===== src/rtl/sd_pkg.sv =====
// Shared constants, FSM state type and CRC7 step for the SD command/response path.
package sd_pkg;

  localparam int         SD_FRAME_LEN   = 48;
  localparam int         SD_CRC_LEN     = 7;
  localparam int         SD_PAYLOAD_LEN = SD_FRAME_LEN - SD_CRC_LEN - 1;
  localparam logic [6:0] SD_CRC7_POLY   = 7'h09;
  localparam logic       SD_START_BIT   = 1'b0;
  localparam logic       SD_TX_BIT      = 1'b1;
  localparam logic       SD_END_BIT     = 1'b1;

  typedef enum logic [1:0] {
    ST_IDLE   = 2'd0,
    ST_ARMED  = 2'd1,
    ST_SHIFT  = 2'd2,
    ST_FINISH = 2'd3
  } sd_tx_state_e;

  // One serial step of CRC7 (x^7 + x^3 + 1), MSB-first data.
  function automatic logic [6:0] crc7_step(input logic [6:0] crc, input logic din);
    logic fb;
    fb = din ^ crc[6];
    return {crc[5:0], 1'b0} ^ (fb ? SD_CRC7_POLY : 7'h00);
  endfunction

endpackage


===== src/rtl/sd_cmd_tx_if.sv =====
// Handshake and pad-side signals of the SD CMD-line transmitter.
interface sd_cmd_tx_if;

  logic        cmdStart;
  logic [5:0]  cmdIndex;
  logic [31:0] cmdArg;
  logic        busy;
  logic        done;
  logic        sdClk;
  logic        cmdOut;
  logic        cmdOe;

  modport master (
    output cmdStart, cmdIndex, cmdArg,
    input  busy, done, sdClk, cmdOut, cmdOe
  );

  modport slave (
    input  cmdStart, cmdIndex, cmdArg,
    output busy, done, sdClk, cmdOut, cmdOe
  );

endinterface


===== src/rtl/sd_crc7.sv =====
// Serial CRC7 accumulator; shared by the command transmitter and response receiver.
module sd_crc7
  import sd_pkg::*;
(
  input  logic       clkIn,
  input  logic       rstN,
  input  logic       clear,
  input  logic       enable,
  input  logic       dataIn,
  output logic [6:0] crc
);

  logic [6:0] crc_q, crc_d;

  always_comb begin
    crc_d = crc_q;
    if (clear) begin
      crc_d = '0;
    end else if (enable) begin
      crc_d = crc7_step(crc_q, dataIn);
    end
  end

  always_ff @(posedge clkIn) begin
    if (!rstN) begin
      crc_q <= '0;
    end else begin
      crc_q <= crc_d;
    end
  end

  assign crc = crc_q;

endmodule


===== src/rtl/sd_cmd_tx.sv =====
// SD CMD-line transmitter: free-running sdClk divider plus 48-bit frame serializer
// that launches each bit on an sdClk falling edge.
//
//   state  | meaning
//   IDLE   | waiting for cmdStart; frame latched on accept
//   ARMED  | busy, waiting for the next sdClk fall to drive the start bit
//   SHIFT  | one bit per sdClk fall: payload (into CRC), CRC7, end bit
//   FINISH | end bit held one more period; release pad and pulse done
module sd_cmd_tx
  import sd_pkg::*;
#(
  parameter int DIV = 100
)
(
  input logic        clkIn,
  input logic        rstN,
  sd_cmd_tx_if.slave bus
);

  localparam int              HALF         = DIV / 2;
  localparam int              CW           = $clog2(DIV);
  localparam int              MSB          = SD_PAYLOAD_LEN - 1;
  localparam logic [CW-1:0]   CNT_LAST     = CW'(DIV - 1);
  localparam logic [CW-1:0]   CNT_HALF     = CW'(HALF);
  localparam logic [CW-1:0]   CNT_PRE_FALL = CW'(HALF - 1);
  localparam logic [5:0]      BIT_FIRST    = 6'(SD_FRAME_LEN - 1);
  localparam logic [5:0]      BIT_CRC_TOP  = 6'(SD_CRC_LEN);

  if (DIV < 4 || (DIV % 2) != 0) begin : g_bad_div
    $error("sd_cmd_tx: DIV must be even and >= 4");
  end

  logic [CW-1:0] count_q, count_d;
  logic          sd_clk_q;
  logic          fall_tick;

  sd_tx_state_e              state_q, state_d;
  logic [SD_PAYLOAD_LEN-1:0] shift_q, shift_d;
  logic [5:0]                bit_cnt_q, bit_cnt_d;
  logic                      cmd_out_q, cmd_out_d;
  logic                      cmd_oe_q, cmd_oe_d;
  logic                      busy_q, busy_d;
  logic                      done_q, done_d;

  logic       crc_clear, crc_enable;
  logic [6:0] crc_val;
  logic [5:0] bit_next;
  logic [2:0] crc_idx;

  // Divider never stops, so the card clock stays continuous between frames.
  assign count_d   = (count_q == CNT_LAST) ? '0 : count_q + CW'(1);
  assign fall_tick = (count_q == CNT_PRE_FALL);

  always_ff @(posedge clkIn) begin
    if (!rstN) begin
      count_q  <= '0;
      sd_clk_q <= 1'b1;
    end else begin
      count_q  <= count_d;
      sd_clk_q <= (count_d < CNT_HALF);
    end
  end

  assign bit_next = bit_cnt_q - 6'd1;
  assign crc_idx  = bit_next[2:0] - 3'd1;

  sd_crc7 u_crc7 (
    .clkIn  (clkIn),
    .rstN   (rstN),
    .clear  (crc_clear),
    .enable (crc_enable),
    .dataIn (shift_q[MSB]),
    .crc    (crc_val)
  );

  always_ff @(posedge clkIn) begin
    if (!rstN) begin
      state_q <= ST_IDLE;
    end else begin
      state_q <= state_d;
    end
  end

  always_comb begin
    state_d = state_q;
    case (state_q)
      ST_IDLE:   if (bus.cmdStart) state_d = ST_ARMED;
      ST_ARMED:  if (fall_tick) state_d = ST_SHIFT;
      ST_SHIFT:  if (fall_tick && bit_next == '0) state_d = ST_FINISH;
      ST_FINISH: if (fall_tick) state_d = ST_IDLE;
      default:   state_d = ST_IDLE;
    endcase
  end

  always_comb begin
    shift_d    = shift_q;
    bit_cnt_d  = bit_cnt_q;
    cmd_out_d  = cmd_out_q;
    cmd_oe_d   = cmd_oe_q;
    busy_d     = busy_q;
    done_d     = 1'b0;
    crc_clear  = 1'b0;
    crc_enable = 1'b0;
    case (state_q)
      ST_IDLE: begin
        if (bus.cmdStart) begin
          shift_d   = {SD_START_BIT, SD_TX_BIT, bus.cmdIndex, bus.cmdArg};
          bit_cnt_d = '0;
          busy_d    = 1'b1;
          crc_clear = 1'b1;
        end
      end
      ST_ARMED: begin
        if (fall_tick) begin
          cmd_oe_d   = 1'b1;
          cmd_out_d  = shift_q[MSB];
          shift_d    = {shift_q[MSB-1:0], 1'b0};
          bit_cnt_d  = BIT_FIRST;
          crc_enable = 1'b1;
        end
      end
      ST_SHIFT: begin
        if (fall_tick) begin
          bit_cnt_d = bit_next;
          if (bit_next > BIT_CRC_TOP) begin
            cmd_out_d  = shift_q[MSB];
            shift_d    = {shift_q[MSB-1:0], 1'b0};
            crc_enable = 1'b1;
          end else if (bit_next != '0) begin
            // CRC is final once bit 8 has been folded in on the previous tick.
            cmd_out_d = crc_val[crc_idx];
          end else begin
            cmd_out_d = SD_END_BIT;
          end
        end
      end
      ST_FINISH: begin
        if (fall_tick) begin
          cmd_oe_d  = 1'b0;
          cmd_out_d = 1'b1;
          busy_d    = 1'b0;
          done_d    = 1'b1;
        end
      end
      default: ;
    endcase
  end

  always_ff @(posedge clkIn) begin
    if (!rstN) begin
      shift_q   <= '0;
      bit_cnt_q <= '0;
      cmd_out_q <= 1'b1;
      cmd_oe_q  <= 1'b0;
      busy_q    <= 1'b0;
      done_q    <= 1'b0;
    end else begin
      shift_q   <= shift_d;
      bit_cnt_q <= bit_cnt_d;
      cmd_out_q <= cmd_out_d;
      cmd_oe_q  <= cmd_oe_d;
      busy_q    <= busy_d;
      done_q    <= done_d;
    end
  end

  assign bus.busy   = busy_q;
  assign bus.done   = done_q;
  assign bus.sdClk  = sd_clk_q;
  assign bus.cmdOut = cmd_out_q;
  assign bus.cmdOe  = cmd_oe_q;

endmodule


===== src/flat_wrapper.sv =====
// flat-port wrapper written by rule: the top's interface ports become plain ports
module sd_cmd_tx_flat import sd_pkg::*;
#(
  parameter int DIV = 100
)
  (clkIn, rstN, bus_cmdStart, bus_cmdIndex, bus_cmdArg, bus_busy, bus_done, bus_sdClk, bus_cmdOut, bus_cmdOe);
  sd_cmd_tx_if bus_i ();
  input logic clkIn;
  input logic rstN;
  input wire logic [$bits(bus_i.cmdStart)-1:0] bus_cmdStart;
  input wire logic [$bits(bus_i.cmdIndex)-1:0] bus_cmdIndex;
  input wire logic [$bits(bus_i.cmdArg)-1:0] bus_cmdArg;
  output wire logic [$bits(bus_i.busy)-1:0] bus_busy;
  output wire logic [$bits(bus_i.done)-1:0] bus_done;
  output wire logic [$bits(bus_i.sdClk)-1:0] bus_sdClk;
  output wire logic [$bits(bus_i.cmdOut)-1:0] bus_cmdOut;
  output wire logic [$bits(bus_i.cmdOe)-1:0] bus_cmdOe;
  assign bus_i.cmdStart = bus_cmdStart;
  assign bus_i.cmdIndex = bus_cmdIndex;
  assign bus_i.cmdArg = bus_cmdArg;
  assign bus_busy = bus_i.busy;
  assign bus_done = bus_i.done;
  assign bus_sdClk = bus_i.sdClk;
  assign bus_cmdOut = bus_i.cmdOut;
  assign bus_cmdOe = bus_i.cmdOe;
  sd_cmd_tx #(.DIV(DIV)) u_core (.clkIn(clkIn), .rstN(rstN), .bus(bus_i));
endmodule

===== config.mk =====
export PLATFORM = ihp-sg13g2
export DESIGN_NAME = sd_cmd_tx_flat
export DESIGN_NICKNAME = d
export VERILOG_FILES = /design/src/rtl/sd_pkg.sv /design/src/rtl/sd_cmd_tx_if.sv /design/src/rtl/sd_crc7.sv /design/src/rtl/sd_cmd_tx.sv /design/src/flat_wrapper.sv
export SDC_FILE = /design/constraint.sdc
export NUM_CORES = 1
export LEC_CHECK = 0
export CORE_MARGIN = 20
export CORE_UTILIZATION = 40
export DETAILED_ROUTE_END_ITERATION = 12
export DONT_BUFFER_PORTS = 1
export HOLD_SLACK_MARGIN = 0.02
export PLACE_DENSITY = 0.61
export SLEW_MARGIN = 20
export SYNTH_ARGS = -nofsm -noshare
export SYNTH_HDL_FRONTEND = slang
export SYNTH_SLANG_ARGS = --single-unit

===== constraint.sdc =====
create_clock -name clkIn -period 3.68 [get_ports clkIn]
set_input_delay 0.552 -clock clkIn [delete_from_list [all_inputs] [get_ports clkIn]]
set_output_delay 0.552 -clock clkIn [all_outputs]
set_load 0.02 [all_outputs]

===== ihp-sg13g2_excerpts/config.mk =====
# Excerpt of ihp-sg13g2/config.mk
# A value set with ?= is a default, which the design's own settings replace.
export DONT_USE_CELLS += \
sg13g2_lgcp_1 \
sg13g2_sighold \
sg13g2_slgcp_1 \
sg13g2_dfrbp_2
export CORE_MARGIN ?= 17.5
export PLACE_DENSITY ?= 0.65
export MIN_ROUTING_LAYER    ?= Metal2
export MAX_ROUTING_LAYER    ?= Metal5

===== ihp-sg13g2_excerpts/tech.lef =====
# Excerpt of ihp-sg13g2/lef/sg13g2_tech.lef
LAYER Metal1
  TYPE ROUTING ;
  DIRECTION HORIZONTAL ;
  PITCH 0.42 ;
  WIDTH 0.16 ;
END Metal1
LAYER Metal2
  TYPE ROUTING ;
  DIRECTION VERTICAL ;
  PITCH 0.48 ;
  WIDTH 0.20 ;
END Metal2
LAYER Metal3
  TYPE ROUTING ;
  DIRECTION HORIZONTAL ;
  PITCH 0.42 ;
  WIDTH 0.20 ;
END Metal3
LAYER Metal4
  TYPE ROUTING ;
  DIRECTION VERTICAL ;
  PITCH 0.48 ;
  WIDTH 0.20 ;
END Metal4
LAYER Metal5
  TYPE ROUTING ;
  DIRECTION HORIZONTAL ;
  PITCH 0.42 ;
  WIDTH 0.20 ;
END Metal5
# Excerpt of ihp-sg13g2/lef/sg13g2_stdcell.lef
SITE CoreSite
  CLASS CORE ;
  SIZE 0.48 BY 3.78 ;
END CoreSite

===== ihp-sg13g2_excerpts/setRC.tcl =====
# Excerpt of ihp-sg13g2/setRC.tcl
# kohm/um and pF/um, for estimates until the routed wires are extracted.
set_layer_rc -layer Metal2 -resistance 2.53519E-03 -capacitance 1.69121E-04
set_layer_rc -layer Metal3 -resistance 1.54329E-03 -capacitance 1.82832E-04
set_layer_rc -layer Metal4 -resistance 6.31424E-04 -capacitance 1.66454E-04
set_layer_rc -layer Metal5 -resistance 6.84051E-04 -capacitance 8.57431E-05
set_wire_rc -signal -resistance 2.07259E-03 -capacitance 1.73072E-04
set_wire_rc -clock -resistance 2.48603E-03 -capacitance 1.44812E-04

===== ihp-sg13g2_excerpts/cells.lib =====
/* An excerpt, not the whole library; the values are those that the flow read. It holds, for a
   selection of cell families, the type with the most instances after synthesis of the first run.
   Some cells of the worst setup path after synthesis of the first run are included. Some of that
   path's arcs have their delay table, with only the index points near the path's slews and loads.
   Of an arc's conditions, only those that set its delay on the path are kept. The other tables are
   samples, cut to their first index points. Everything else is left out. */
/* ihp-sg13g2/lib/sg13g2_stdcell_typ_1p20V_25C.lib */
library (sg13g2_stdcell_typ_1p20V_25C) {
  delay_model : table_lookup;
  capacitive_load_unit (1,pf);
  leakage_power_unit : "1pW";
  time_unit : "1ns";
  voltage_unit : "1V";
  nom_temperature : 25;
  nom_voltage : 1.2;
  operating_conditions (sg13g2_stdcell_typ_1p20V_25C) {
    process : 1;
    temperature : 25;
    voltage : 1.2;
  }
  power_lut_template (POWER_7x7ds1) {
    variable_1 : input_transition_time;
    variable_2 : total_output_net_capacitance;
  }
  lu_table_template (TIMING_DELAY_7x7ds1) {
    variable_1 : input_net_transition;
    variable_2 : total_output_net_capacitance;
  }
  power_lut_template (passive_POWER_7x1ds1) {
    variable_1 : input_transition_time;
  }
  cell (sg13g2_a21o_1) {
    area : 12.7008;
    pin (X) {
      direction : "output";
      function : "((A1*A2)+B1)";
      max_capacitance : 0.3;
      timing () {
        related_pin : "B1";
        timing_sense : positive_unate;
        timing_type : combinational;
        when : "(A1 * !A2)";
        cell_fall (TIMING_DELAY_7x7ds1) {
          index_1 ("0.0966, 0.174, 0.3294");
          index_2 ("0.001, 0.0234");
          values ( \
            "0.12255, 0.187535", \
            "0.146158, 0.212662", \
            "0.180788, 0.24963" \
          );
        }
      }
    }
    pin (A1) {
      direction : "input";
      capacitance : 0.00271758;
    }
    pin (A2) {
      direction : "input";
      capacitance : 0.00280734;
    }
    pin (B1) {
      direction : "input";
      capacitance : 0.00263163;
    }
  }
  cell (sg13g2_and2_1) {
    area : 9.072;
    pin (X) {
      direction : "output";
      function : "(A*B)";
      max_capacitance : 0.3;
      timing () {
        related_pin : "B";
        timing_sense : positive_unate;
        timing_type : combinational;
        cell_fall (TIMING_DELAY_7x7ds1) {
          index_1 ("0.0186, 0.0966");
          index_2 ("0.001, 0.0234, 0.039");
          values ( \
            "0.0614448, 0.117965, 0.153018", \
            "0.0973659, 0.155017, 0.190214" \
          );
        }
      }
    }
    pin (A) {
      direction : "input";
      capacitance : 0.00254256;
    }
    pin (B) {
      direction : "input";
      capacitance : 0.00253612;
    }
  }
  cell (sg13g2_buf_2) {
    area : 9.072;
    pin (X) {
      direction : "output";
      function : "A";
      max_capacitance : 0.6;
      timing () {
        related_pin : "A";
        timing_sense : positive_unate;
        timing_type : combinational;
        cell_fall (TIMING_DELAY_7x7ds1) {
          index_1 ("0.0186, 0.0966");
          index_2 ("0.001, 0.0468, 0.078");
          values ( \
            "0.0610477, 0.122568, 0.157706", \
            "0.0973287, 0.160149, 0.195372" \
          );
        }
      }
    }
    pin (A) {
      direction : "input";
      capacitance : 0.00261926;
    }
  }
  cell (sg13g2_dfrbpq_1) {
    area : 48.9888;
    cell_leakage_power : 510.516;
    pin (Q) {
      direction : "output";
      function : "IQ";
      max_capacitance : 0.3;
      timing () {
        related_pin : "CLK";
        timing_sense : non_unate;
        timing_type : rising_edge;
        cell_rise (TIMING_DELAY_7x7ds1) {
          index_1 ("0.0186, 0.0966, 0.174");
          index_2 ("0.0234, 0.039");
          values ( \
            "0.221556, 0.264872", \
            "0.259702, 0.303134", \
            "0.28525, 0.328671" \
          );
        }
      }
    }
    pin (CLK) {
      direction : "input";
      capacitance : 0.00276968;
      internal_power () {
        rise_power (passive_POWER_7x1ds1) {
          index_1 ("0.0186, 0.0966");
          values ( \
            "0.0110468, 0.0106605" \
          );
        }
      }
    }
    pin (D) {
      direction : "input";
      capacitance : 0.00141962;
    }
    pin (RESET_B) {
      direction : "input";
      capacitance : 0.00508666;
    }
    ff (IQ,IQN) {
      clear : "RESET_B'";
      clocked_on : "CLK";
      next_state : "D";
    }
  }
  cell (sg13g2_mux2_1) {
    area : 18.144;
    cell_leakage_power : 246.339;
    pin (X) {
      direction : "output";
      function : "(!S*A0)+(S*A1)";
      max_capacitance : 0.3;
      internal_power () {
        related_pin : "S";
        rise_power (POWER_7x7ds1) {
          index_1 ("0.0186, 0.0966, 0.174");
          index_2 ("0.001, 0.0234");
          values ( \
            "0.00907677, 0.00945737", \
            "0.00898543, 0.00934673", \
            "0.00895423, 0.00924473" \
          );
        }
      }
    }
    pin (A0) {
      direction : "input";
      capacitance : 0.00278055;
    }
    pin (A1) {
      direction : "input";
      capacitance : 0.00288461;
    }
    pin (S) {
      direction : "input";
      capacitance : 0.00505031;
    }
  }
  cell (sg13g2_nand2_1) {
    area : 7.2576;
    cell_leakage_power : 81.2456;
    pin (Y) {
      direction : "output";
      function : "!(A*B)";
      max_capacitance : 0.3;
    }
    pin (A) {
      direction : "input";
      capacitance : 0.00288593;
    }
    pin (B) {
      direction : "input";
      capacitance : 0.00297812;
    }
  }
  cell (sg13g2_nand4_1) {
    area : 10.8864;
    pin (Y) {
      direction : "output";
      function : "!(A*B*C*D)";
      max_capacitance : 0.3;
      timing () {
        related_pin : "D";
        timing_sense : negative_unate;
        timing_type : combinational;
        cell_fall (TIMING_DELAY_7x7ds1) {
          index_1 ("0.0186, 0.0966, 0.174, 0.3294");
          index_2 ("0.001, 0.0234");
          values ( \
            "0.0829563, 0.26089", \
            "0.108794, 0.289985", \
            "0.1265, 0.313436", \
            "0.15249, 0.354015" \
          );
        }
      }
    }
    pin (A) {
      direction : "input";
      capacitance : 0.00287103;
    }
    pin (B) {
      direction : "input";
      capacitance : 0.00301034;
    }
    pin (C) {
      direction : "input";
      capacitance : 0.00302907;
    }
    pin (D) {
      direction : "input";
      capacitance : 0.00299934;
    }
  }
  cell (sg13g2_nor2b_2) {
    area : 12.7008;
    pin (Y) {
      direction : "output";
      function : "!(A+!B_N)";
      max_capacitance : 0.6;
      timing () {
        related_pin : "B_N";
        timing_sense : positive_unate;
        timing_type : combinational;
        cell_rise (TIMING_DELAY_7x7ds1) {
          index_1 ("0.0966, 0.174");
          index_2 ("0.001, 0.0468, 0.078");
          values ( \
            "0.116584, 0.252127, 0.34221", \
            "0.14183, 0.278166, 0.368214" \
          );
        }
      }
    }
    pin (A) {
      direction : "input";
      capacitance : 0.00567165;
    }
    pin (B_N) {
      direction : "input";
      capacitance : 0.00268047;
    }
  }
  cell (sg13g2_o21ai_1) {
    area : 9.072;
    cell_leakage_power : 126.64;
    pin (Y) {
      direction : "output";
      function : "!((A1+A2)*B1)";
      max_capacitance : 0.3;
      timing () {
        related_pin : "A1";
        timing_sense : negative_unate;
        timing_type : combinational;
        cell_rise (TIMING_DELAY_7x7ds1) {
          index_1 ("0.0186, 0.0966");
          index_2 ("0.001, 0.0234");
          values ( \
            "0.0668415, 0.223627", \
            "0.0953483, 0.256032" \
          );
        }
      }
    }
    pin (A1) {
      direction : "input";
      capacitance : 0.00337155;
    }
    pin (A2) {
      direction : "input";
      capacitance : 0.0033406;
    }
    pin (B1) {
      direction : "input";
      capacitance : 0.00320963;
    }
  }
}

# Use of the excerpt's cells after synthesis of the first run
# synth_cell_usage
cell_type,n,total_area_um2
dfrbpq_1,67,3282.2
o21ai_1,48,435.5
mux2_1,46,834.6
nand2_1,46,333.8
nand4_1,45,489.9
and2_1,11,99.8
a21o_1,2,25.4
buf_2,2,18.1
nor2b_2,1,12.7
other types (20),127,1206.5
all cells,395,6738.6

# Slew, load and delay along the worst setup path after synthesis of the first run
# OpenSTA, ideal clock, no wires.
# synth_launch
kind,register to register
launch_clk_at_ns,0.0000
# synth_arcs
cell_type,pins,edges,in_slew_ns,load_pF,arc_delay_ns,t_out_ns
dfrbpq_1,CLK -> Q,rise -> rise,0.0000,0.0235,0.2128,0.2128
nor2b_2,B_N -> Y,rise -> rise,0.1036,0.0248,0.1893,0.4021
nand4_1,D -> Y,rise -> fall,0.1208,0.0171,0.2455,0.6476
a21o_1,B1 -> X,fall -> fall,0.2255,0.0022,0.1613,0.8090
buf_1,A -> X,fall -> fall,0.0307,0.0114,0.0836,0.8925
and2_1,B -> X,fall -> fall,0.0450,0.0026,0.0776,0.9702
buf_2,A -> X,fall -> fall,0.0216,0.0142,0.0802,1.0503
buf_4,A -> X,fall -> fall,0.0349,0.0328,0.0924,1.1427
o21ai_1,A1 -> Y,fall -> rise,0.0399,0.0014,0.0775,1.2202
# synth_capture
arrival_ns,1.2202
required_time_ns,3.5519
slack_ns,2.3317

==> results.sh, run 1 <==
export IMPL_hp_class="reg2reg"
export IMPL_io_pins=46
export IMPL_insertion_delay_ps=330
export IMPL_power_density_nw_per_um2=221
export IMPL_yosysTopAreaCellShare=0.487
export IMPL_multi_input_area_um2=3120
export IMPL_drive_above_1_share=0.0394
export IMPL_skew_ps=5.00
export IMPL_fin_util=0.469
export IMPL_clock_sinks=67
export IMPL_setup_tns_ps=0
export IMPL_cts_hold_repair_buffers=0
export IMPL_max_freq_mhz=500
export IMPL_ctsResizeCount=0
export IMPL_tap_cells=0
export IMPL_synth_seq_cells=67
export IMPL_reg2reg_from="u_core.count_q[0]"
export IMPL_crit_buf_inv=3
export IMPL_grt_pass1_vias=2992
export IMPL_cpLargestDelayFamily="simple AND/OR/NAND/NOR gates"
export IMPL_max_clock_path_buffers=2
export IMPL_die_w_um=170
export IMPL_vias=2925
export IMPL_leakagePower_nw=567
export IMPL_core_area_um2=16200
export IMPL_post_cts_setup_buffer_count=0
export IMPL_crit_start="u_core.count_q[0]"
export IMPL_hpwl_um=8340
export IMPL_hold_viol=0
export IMPL_cp_start_kind="flop"
export IMPL_status="finished, violations left"
export IMPL_cts_root_buf="buf_4"
export IMPL_vias_per_cell=6.07
export IMPL_wl_per_cell_um=23.5
export IMPL_yosys_area_share_simple=0.215
export IMPL_post_synth_mux_area_share=0.130
export IMPL_grt_overflow=0
export IMPL_clkSlewWorstSetupHoldPaths_ps=30
export IMPL_max_cap_violations=0
export IMPL_slew_headroom=0.761
export IMPL_yosys_top_cells_area="dfrbpq_1 (49%), mux2_1 (12%), nand4_1 (7.3%)"
export IMPL_drv_fanout=1
export IMPL_drt_pass1_iter_count=4
export IMPL_drtAntennaViolNets=0
export IMPL_diodes=0
export IMPL_total_power_mw=1.67
export IMPL_syn2layout_area_growth_pct=12.4
export IMPL_gp_congestion=0.512
export IMPL_vdd_drop_max_uv=1290
export IMPL_cp_end_kind="flop"
export IMPL_drc=0
export IMPL_cp_max_fo=8
export IMPL_violations="max-fanout violations"
export IMPL_die_h_um=170
export IMPL_drtIter0Drc=135
export IMPL_critical_path_class="reg2reg"
export IMPL_cts_tree="built"
export IMPL_grt_max_degree=88
export IMPL_rsz0062_at_grt="false"
export IMPL_syn_area_per_cell_um2=17.1
export IMPL_htree_levels=4
export IMPL_initial_utilization=0.417
export IMPL_holdCritStartpoint="u_core.shift_q[35]"
export IMPL_synth_yosys_seq_area_share=0.487
export IMPL_synth_comb_area_leader="simple AND/OR/NAND/NOR gates"
export IMPL_grt_pass1_wl_um=18500
export IMPL_required_ps=3880
export IMPL_dieArea_um2=28800
export IMPL_crit_slowest_cell="nand4_1"
export IMPL_yosys_warnings=1
export IMPL_nets=512
export IMPL_ys_types=29
export IMPL_max_stage_delay_ps=360
export IMPL_cp_common_cell="buf_1"
export IMPL_cp_arrival_ps=2200
export IMPL_fin_crit_ps=2000
export IMPL_synth_compound_area_frac=0.0988
export IMPL_antenna_found_initial=0
export IMPL_syn_inst=395
export IMPL_cts_buffers=17
export IMPL_wl_um=11400
export IMPL_tightest_slew_ps=598
export IMPL_setup_viol=0
export IMPL_yosysTopAreaCell="dfrbpq_1"
export IMPL_row_count=33
export IMPL_cp_cell_sequence="nor2b_1, nand4_1, a21o_1, and2_1, buf_1, buf_1, buf_1, o21ai_1"
export IMPL_period_share=0.544
export IMPL_slew_violations=0
export IMPL_register_area_um2=3280
export IMPL_nFillCells=970
export IMPL_synth_xor_area_frac=0.0194
export IMPL_grt_use_total=0.0562
export IMPL_io_buffers=0
export IMPL_synth_area_um2=6740
cell usage in the layout, fill, tap and decap left out, types with 4 or more instances in the layout:
master,synthesis,final
nor4_1,4,4
nor2b_1,4,4
a21oi_1,11,11
buf_8,0,16
buf_1,29,27
nand4_1,45,45
xnor2_1,6,6
nand2_1,46,46
nor2_1,22,22
tiehi,1,67
nand3_1,7,7
mux2_1,46,46
a221oi_1,5,5
dfrbpq_1,67,67
inv_1,6,19
and2_1,11,11
nand2b_1,11,11
o21ai_1,48,48
layer usage:
metal   wire length [um]  track usage  up-vias
Metal1                 -            -     1560
Metal2              6180        0.142     1325
Metal3              5060       0.0887       38
Metal4               105            0        2
Metal5                13            0        -
state kept, by name, indices dropped and copies added, names as in the netlist:
name and cells:
u_core.shift_q 40, u_core.count_q 7, u_core.u_crc7.crc 7, u_core.bit_cnt_q 6
u_core.state_q 2, u_core.bus.busy 1, u_core.bus.cmdOe 1, u_core.bus.cmdOut 1
u_core.bus.done 1, u_core.bus.sdClk 1
cell families after synthesis:
| group | Yosys count |
|---|---|
| and+or+nand+nor | 160 |
| buffers and inverters | 42 |
| other | 1 |
| xor gates and xnor gates | 9 |
| muxes | 47 |
| AOI/OAI and AO/OA | 69 |
| DFF | 67 |
stage by stage:
stage	hold WS, ps	setup WS, ps	instance area [um^2]	cells
2_1_floorplan	268	2330	7220	461
3_3_place_gp	278	1740	7110	452
3_5_place_dp	283	1670	7110	452
4_1_cts	292	1660	7580	482
5_1_grt	310	1480	7580	482
6_report	289	1680	7580	482
cell type report:
class / count / share of cell area
sequential: 67 / 0.433
multi-input combinational: 285 / 0.411
tie: 67 / 0.0642
clock buffer: 17 / 0.0517
timing repair buffer: 27 / 0.0259
clock inverter: 13 / 0.00934
inverter: 6 / 0.00431
path summary, 6_finish.rpt:
path | end | slack [ps] | depth (start not counted)
worst max register to register | u_core.shift_q[31] | 1680 | 8
worst max-delay path | u_core.shift_q[31] | 1680 | 8
worst min-delay path | u_core.shift_q[35] | 290 | 2
worst min register to register | u_core.shift_q[35] | 290 | 2
cells in the mapped netlist:
| cell | count |
|---|---|
| a21o_1 | 2 |
| a21oi_1 | 11 |
| a221oi_1 | 5 |
| a22oi_1 | 3 |
| and2_1 | 11 |
| and3_1 | 1 |
| buf_1 | 29 |
| buf_2 | 2 |
| buf_4 | 5 |
| dfrbpq_1 | 67 |
| inv_1 | 6 |
| mux2_1 | 46 |
| mux4_1 | 1 |
| nand2_1 | 46 |
| nand2b_1 | 11 |
| nand3_1 | 7 |
| nand3b_1 | 3 |
| nand4_1 | 45 |
| nor2_1 | 22 |
| nor2b_1 | 4 |
| nor2b_2 | 1 |
| nor3_1 | 3 |
| nor3_2 | 1 |
| nor4_1 | 4 |
| o21ai_1 | 48 |
| or3_1 | 1 |
| tiehi | 1 |
| xnor2_1 | 6 |
| xor2_1 | 3 |
tightest hold or removal path: stages (launching register included):
cell      delay [ps]
dfrbpq_1         180
nand4_1           40
o21ai_1           40
where the power goes:
part / internal, mW / switching, mW
Combinational: 0.0446 / 0.0518
Clock: 0.338 / 0.209
Sequential: 1.02 / 0.0122
Total: 1.40 / 0.273
Note: power is estimated with default switching activity, not from simulation.
==> inputs of run 2 (changes only) <==
clock period = 1.96 ns   (was 3.68 ns; I/O delays follow)
==> run 2 against run 1 <==
Against the previous run:
- the flow still finishes with violations (max-fanout violations)
- critical path type unchanged
- maximum frequency increased by 27%
- clock-buffer cell count unchanged
- power up 88%
- critical endpoint is now u_core.shift_q[34]
- register-to-register slack worse by 1300 ps
- utilization grew 0.39 points
- cell area rose by 0.84%
- combinational power is 92% higher
- sequential cell count unchanged
==> results.sh, run 2 (synthesis gave the netlist of run 1 again) <==
export IMPL_die_h_um=170
export IMPL_slew_violations=0
export IMPL_die_w_um=170
export IMPL_hold_end="u_core.shift_q[13]"
export IMPL_fin_crit_ps=1570
export IMPL_nFillCells=946
export IMPL_layout_common_cells="dfrbpq_1 (67), tiehi (67), o21ai_1 (48)"
export IMPL_vias=2850
export IMPL_rr_endpoint="u_core.shift_q[34]"
export IMPL_critical_path_class="reg2reg"
export IMPL_reg2reg_from="u_core.bit_cnt_q[1]"
export IMPL_holdCritStartpoint="rstN"
export IMPL_clockPowerShare=0.328
export IMPL_io_buffers=0
export IMPL_io_pins=46
export IMPL_post_cts_setup_buffer_count=0
export IMPL_clock_sinks=67
export IMPL_max_clock_path_buffers=2
export IMPL_hold_viol=0
export IMPL_cp_start_kind="flop"
export IMPL_dieArea_um2=28800
export IMPL_power_switching_share=0.165
export IMPL_period_share=0.803
export IMPL_final_area_um2=7640
export IMPL_pre_cts_slack_ps=397
export IMPL_hp_class="in2reg"
export IMPL_required_ps=2160
export IMPL_total_power_mw=3.15
export IMPL_cts_root_buf="buf_4"
export IMPL_fin_util=0.473
export IMPL_clkSlewWorstSetupHoldPaths_ps=30
export IMPL_status="finished, violations left"
export IMPL_htree_levels=4
export IMPL_gp_congestion=0.505
export IMPL_leakagePower_nw=568
export IMPL_cts_tree="built"
export IMPL_setup_ws_ps=385
export IMPL_hpwl_um=8110
export IMPL_setup_viol=0
export IMPL_dpl_cell_count=458
export IMPL_vdd_drop_max_uv=7530
export IMPL_skew_ps=4.88
export IMPL_insertion_delay_ps=330
export IMPL_ctsResizeCount=0
export IMPL_drv_fanout=1
export IMPL_slew_headroom=0.905
export IMPL_largest_reg_flops=40
export IMPL_reg2regPathDepth=7
export IMPL_drtAntennaViolNets=0
export IMPL_r2r_slack_ps=390
export IMPL_wl_per_cell_um=22.9
export IMPL_drt_pass1_iter_count=5
export IMPL_cp_arrival_ps=1780
export IMPL_drc=0
export IMPL_internal_power_mw=2.63
export IMPL_core_area_um2=16200
export IMPL_cp_end_kind="flop"
export IMPL_vias_per_cell=5.84
export IMPL_power_density_nw_per_um2=413
export IMPL_grt_pass1_wl_um=17800
export IMPL_drive_above_1_share=0.0451
export IMPL_tightest_slew_ps=238
export IMPL_drtIter0Drc=115
export IMPL_syn2layout_area_growth_pct=13.4
export IMPL_wl_um=11200
export IMPL_power_switching_mw=0.518
export IMPL_nets=518
export IMPL_hold_ws_ps=82.1
export IMPL_grt_pass1_vias=2912
export IMPL_final_cells=488
export IMPL_initial_utilization=0.417
export IMPL_p_comb_frac=0.059
export IMPL_rsz0062_at_grt="false"
export IMPL_max_freq_mhz=635
export IMPL_cts_hold_repair_buffers=0
export IMPL_setup_tns_ps=0
export IMPL_diodes=0
export IMPL_max_cap_violations=0
export IMPL_row_count=33
export IMPL_grt_overflow=0
export IMPL_antenna_found_initial=0
export IMPL_grt_max_degree=88
export IMPL_cts_buffers=17
export IMPL_pwr_share_seq=0.614
export IMPL_violations="max-fanout violations"
export IMPL_hold_path_cell_count=2
export IMPL_grt_use_total=0.0536
export IMPL_top_register="u_core.shift_q"
export IMPL_placed_cell_area_um2=7180
export IMPL_tap_cells=0
export IMPL_cp_max_fo=8
## run 2: cell count changes in the layout (fill, tap and decap cells not counted)
| cell | before | now |
|---|---|---|
| buf_2 | 0 | 2 |
| buf_8 | 16 | 17 |
| buf_1 | 27 | 30 |
## run 2: final cells by class
cell class                      instances  area, um^2  share of cell area
Clock buffer                           17         392              0.0513
Inverter                                6        32.7             0.00428
Timing Repair Buffer                   33         259              0.0340
Multi-Input combinational cell        285        3120               0.408
Clock inverter                         13        70.8             0.00926
Sequential cell                        67        3280               0.430
Tie cell                               67         486              0.0637
## run 2: power by group through the flow
stage | sequential (mW) | combinational, mW | clock, mW
finish | 1.93 | 0.185 | 1.03
global route | 1.94 | 0.206 | 1.11
CTS | 1.93 | 0.184 | 1.06
detailed placement | 1.95 | 0.183 | 0
global placement | 1.95 | 0.181 | 0
floorplan | 1.94 | 0.169 | 0
## run 2: metal layers
layer,up-vias,GRT usage,routed length (um)
Metal1,1579,-,-
Metal2,1246,0.133,6000
Metal3,25,0.0865,5080
Metal4,0,0,87
Metal5,-,0,0
## run 2: worst max-delay path by stage
stage	from	slack [ps]	to
6_report	u_core.bit_cnt_q[1]	390	u_core.shift_q[34]
5_1_grt	u_core.state_q[1]	240	u_core.shift_q[36]
3_5_place_dp	u_core.state_q[1]	400	u_core.shift_q[36]
3_3_place_gp	u_core.bit_cnt_q[1]	470	u_core.shift_q[32]
4_1_cts	u_core.state_q[1]	380	u_core.shift_q[21]
2_1_floorplan	u_core.state_q[1]	610	u_core.shift_q[39]
## run 2: critical path, cell delays in order, from the launching register on
cell      delay [ps]
dfrbpq_1         250
nor3_1           160
nand2b_1         150
a21o_1           230
buf_1            220
buf_1            220
nand4_1          160
o21ai_1           60
==> inputs of run 3 (changes only) <==
PLACE_DENSITY = 0.63   (was 0.61)
clock period = 1.42 ns   (was 1.96 ns; I/O delays follow)
==> run 3 against run 2 <==
Against the previous run:
- maximum frequency up 20%
- combinational power up 48%
- critical path type unchanged
- the flow finishes with violations (negative hold slack, max-fanout violations)
- die area unchanged
- sequential power up 38%
- wire length up 5.5%
- highest routed layer unchanged
- via count up 5.0%
- largest cell class unchanged
- sequential share of layout area down 0.94 points
==> results.sh, run 3 (synthesis gave the netlist of run 1 again) <==
export IMPL_status="finished, violations left"
export IMPL_violations="negative hold slack, max-fanout violations"
export IMPL_grt_pass1_wl_um=19200
export IMPL_tightest_slew_ps=241
export IMPL_cp_end_kind="flop"
export IMPL_cts_buffers=17
export IMPL_hold_viol=5
export IMPL_skew_ps=3.59
export IMPL_dieArea_um2=28800
export IMPL_drc=0
export IMPL_gp_congestion=0.504
export IMPL_pre_cts_slack_ps=16.1
export IMPL_cts_root_buf="buf_4"
export IMPL_max_freq_mhz=762
export IMPL_cp_arrival_ps=1530
export IMPL_insertion_delay_ps=340
export IMPL_vdd_drop_max_uv=5640
export IMPL_htree_levels=4
export IMPL_max_stage_delay_ps=210
export IMPL_drtIter0Drc=166
export IMPL_crit_slowest_cell="mux2_1"
export IMPL_cp_max_fo=8
export IMPL_hold_ws_ps=-5.74
export IMPL_vias_per_cell=5.94
export IMPL_io_pins=46
export IMPL_top_register="u_core.shift_q"
export IMPL_placed_cell_area_um2=7280
export IMPL_io_buffers=0
export IMPL_required_ps=1640
export IMPL_drt_pass1_iter_count=4
export IMPL_setup_ws_ps=108
export IMPL_antenna_found_initial=0
export IMPL_grt_overflow=0
export IMPL_slew_violations=0
export IMPL_cp_common_cell="buf_1"
export IMPL_grt_pass1_vias=3178
export IMPL_hpwl_um=8500
export IMPL_dpl_cell_count=472
export IMPL_final_cells=504
export IMPL_syn2layout_area_growth_pct=15.9
export IMPL_cp_start_kind="flop"
export IMPL_cp_cell_sequence="buf_1, nor2b_1, nor2_1, buf_8, buf_1, mux2_1, nand2_1, o21ai_1"
export IMPL_max_clock_path_buffers=2
export IMPL_row_count=33
export IMPL_wl_um=11800
export IMPL_crit_buf_inv=3
export IMPL_vias=2993
export IMPL_drv_fanout=1
export IMPL_leakagePower_nw=558
export IMPL_power_density_nw_per_um2=561
export IMPL_grt_max_degree=81
export IMPL_cts_tree="built"
export IMPL_clock_sinks=67
export IMPL_fin_crit_ps=1310
export IMPL_setup_viol=0
export IMPL_layout_common_cells="dfrbpq_1 (67), tiehi (67), o21ai_1 (48)"
export IMPL_largest_reg_flops=40
export IMPL_nets=534
export IMPL_grt_use_total=0.0581
export IMPL_period_share=0.924
export IMPL_drtAntennaViolNets=0
export IMPL_hp_class="in2reg"
export IMPL_diodes=0
export IMPL_die_w_um=170
export IMPL_tap_cells=0
export IMPL_clkSlewWorstSetupHoldPaths_ps=30
export IMPL_initial_utilization=0.417
export IMPL_wl_per_cell_um=23.4
export IMPL_max_cap_violations=0
export IMPL_total_power_mw=4.38
export IMPL_critical_path_class="reg2reg"
export IMPL_core_area_um2=16200
export IMPL_cpLargestDelayFamily="buffers and inverters"
export IMPL_final_area_um2=7810
export IMPL_slew_headroom=0.904
export IMPL_die_h_um=170
export IMPL_drive_above_1_share=0.0734
[run 3: cell type report]
class                           instances  area (um^2)
Fill cell                             942         8360
Clock inverter                         13         70.8
Inverter                                6         32.7
Sequential cell                        67         3280
Clock buffer                           17          392
Timing Repair Buffer                   49          417
Multi-Input combinational cell        285         3130
Tie cell                               67          486
[run 3: final timing paths]
kind	endpoint	slack (ps)	startpoint	depth (start not counted)
setup reg to reg	u_core.shift_q[21]	110	u_core.state_q[1]	8
setup / recovery	u_core.shift_q[21]	110	u_core.state_q[1]	8
hold reg to reg	u_core.shift_q[36]	290	u_core.shift_q[36]	2
hold / removal	u_core.shift_q[17]	-6	rstN	2
[run 3: per-layer routing]
metal   up-vias  global-route usage  wire length, um
Metal1     1613                   -                -
Metal2     1309               0.142             6120
Metal3       71              0.0959             5400
Metal4        0                   0              257
Metal5        -                   0                0
[run 3: power by group]
group / internal [mW] / switching (mW)
clock network: 0.877 / 0.561
registers: 2.64 / 0.0298
logic: 0.130 / 0.143
[run 3: metrics by stage]
step | hold WS [ps] | setup TNS, ps | util
floorplan | 268 | 0 | -
global placement | 278 | 0 | 0.451
detailed placement | 283 | 0 | 0.451
CTS | 24.2 | 0 | 0.482
global route | 23.9 | -0.229 | 0.483
finish | -5.74 | 0 | 0.483
[run 3: timing repair]
item / in CTS / in global routing
resized for setup: 1 / 10
setup buffers: 0 / 0
pin swaps: 0 / 1
setup endpoints to repair: 2 / 38
hold endpoints to repair: 6 / 0
hold buffers: 2 / 0
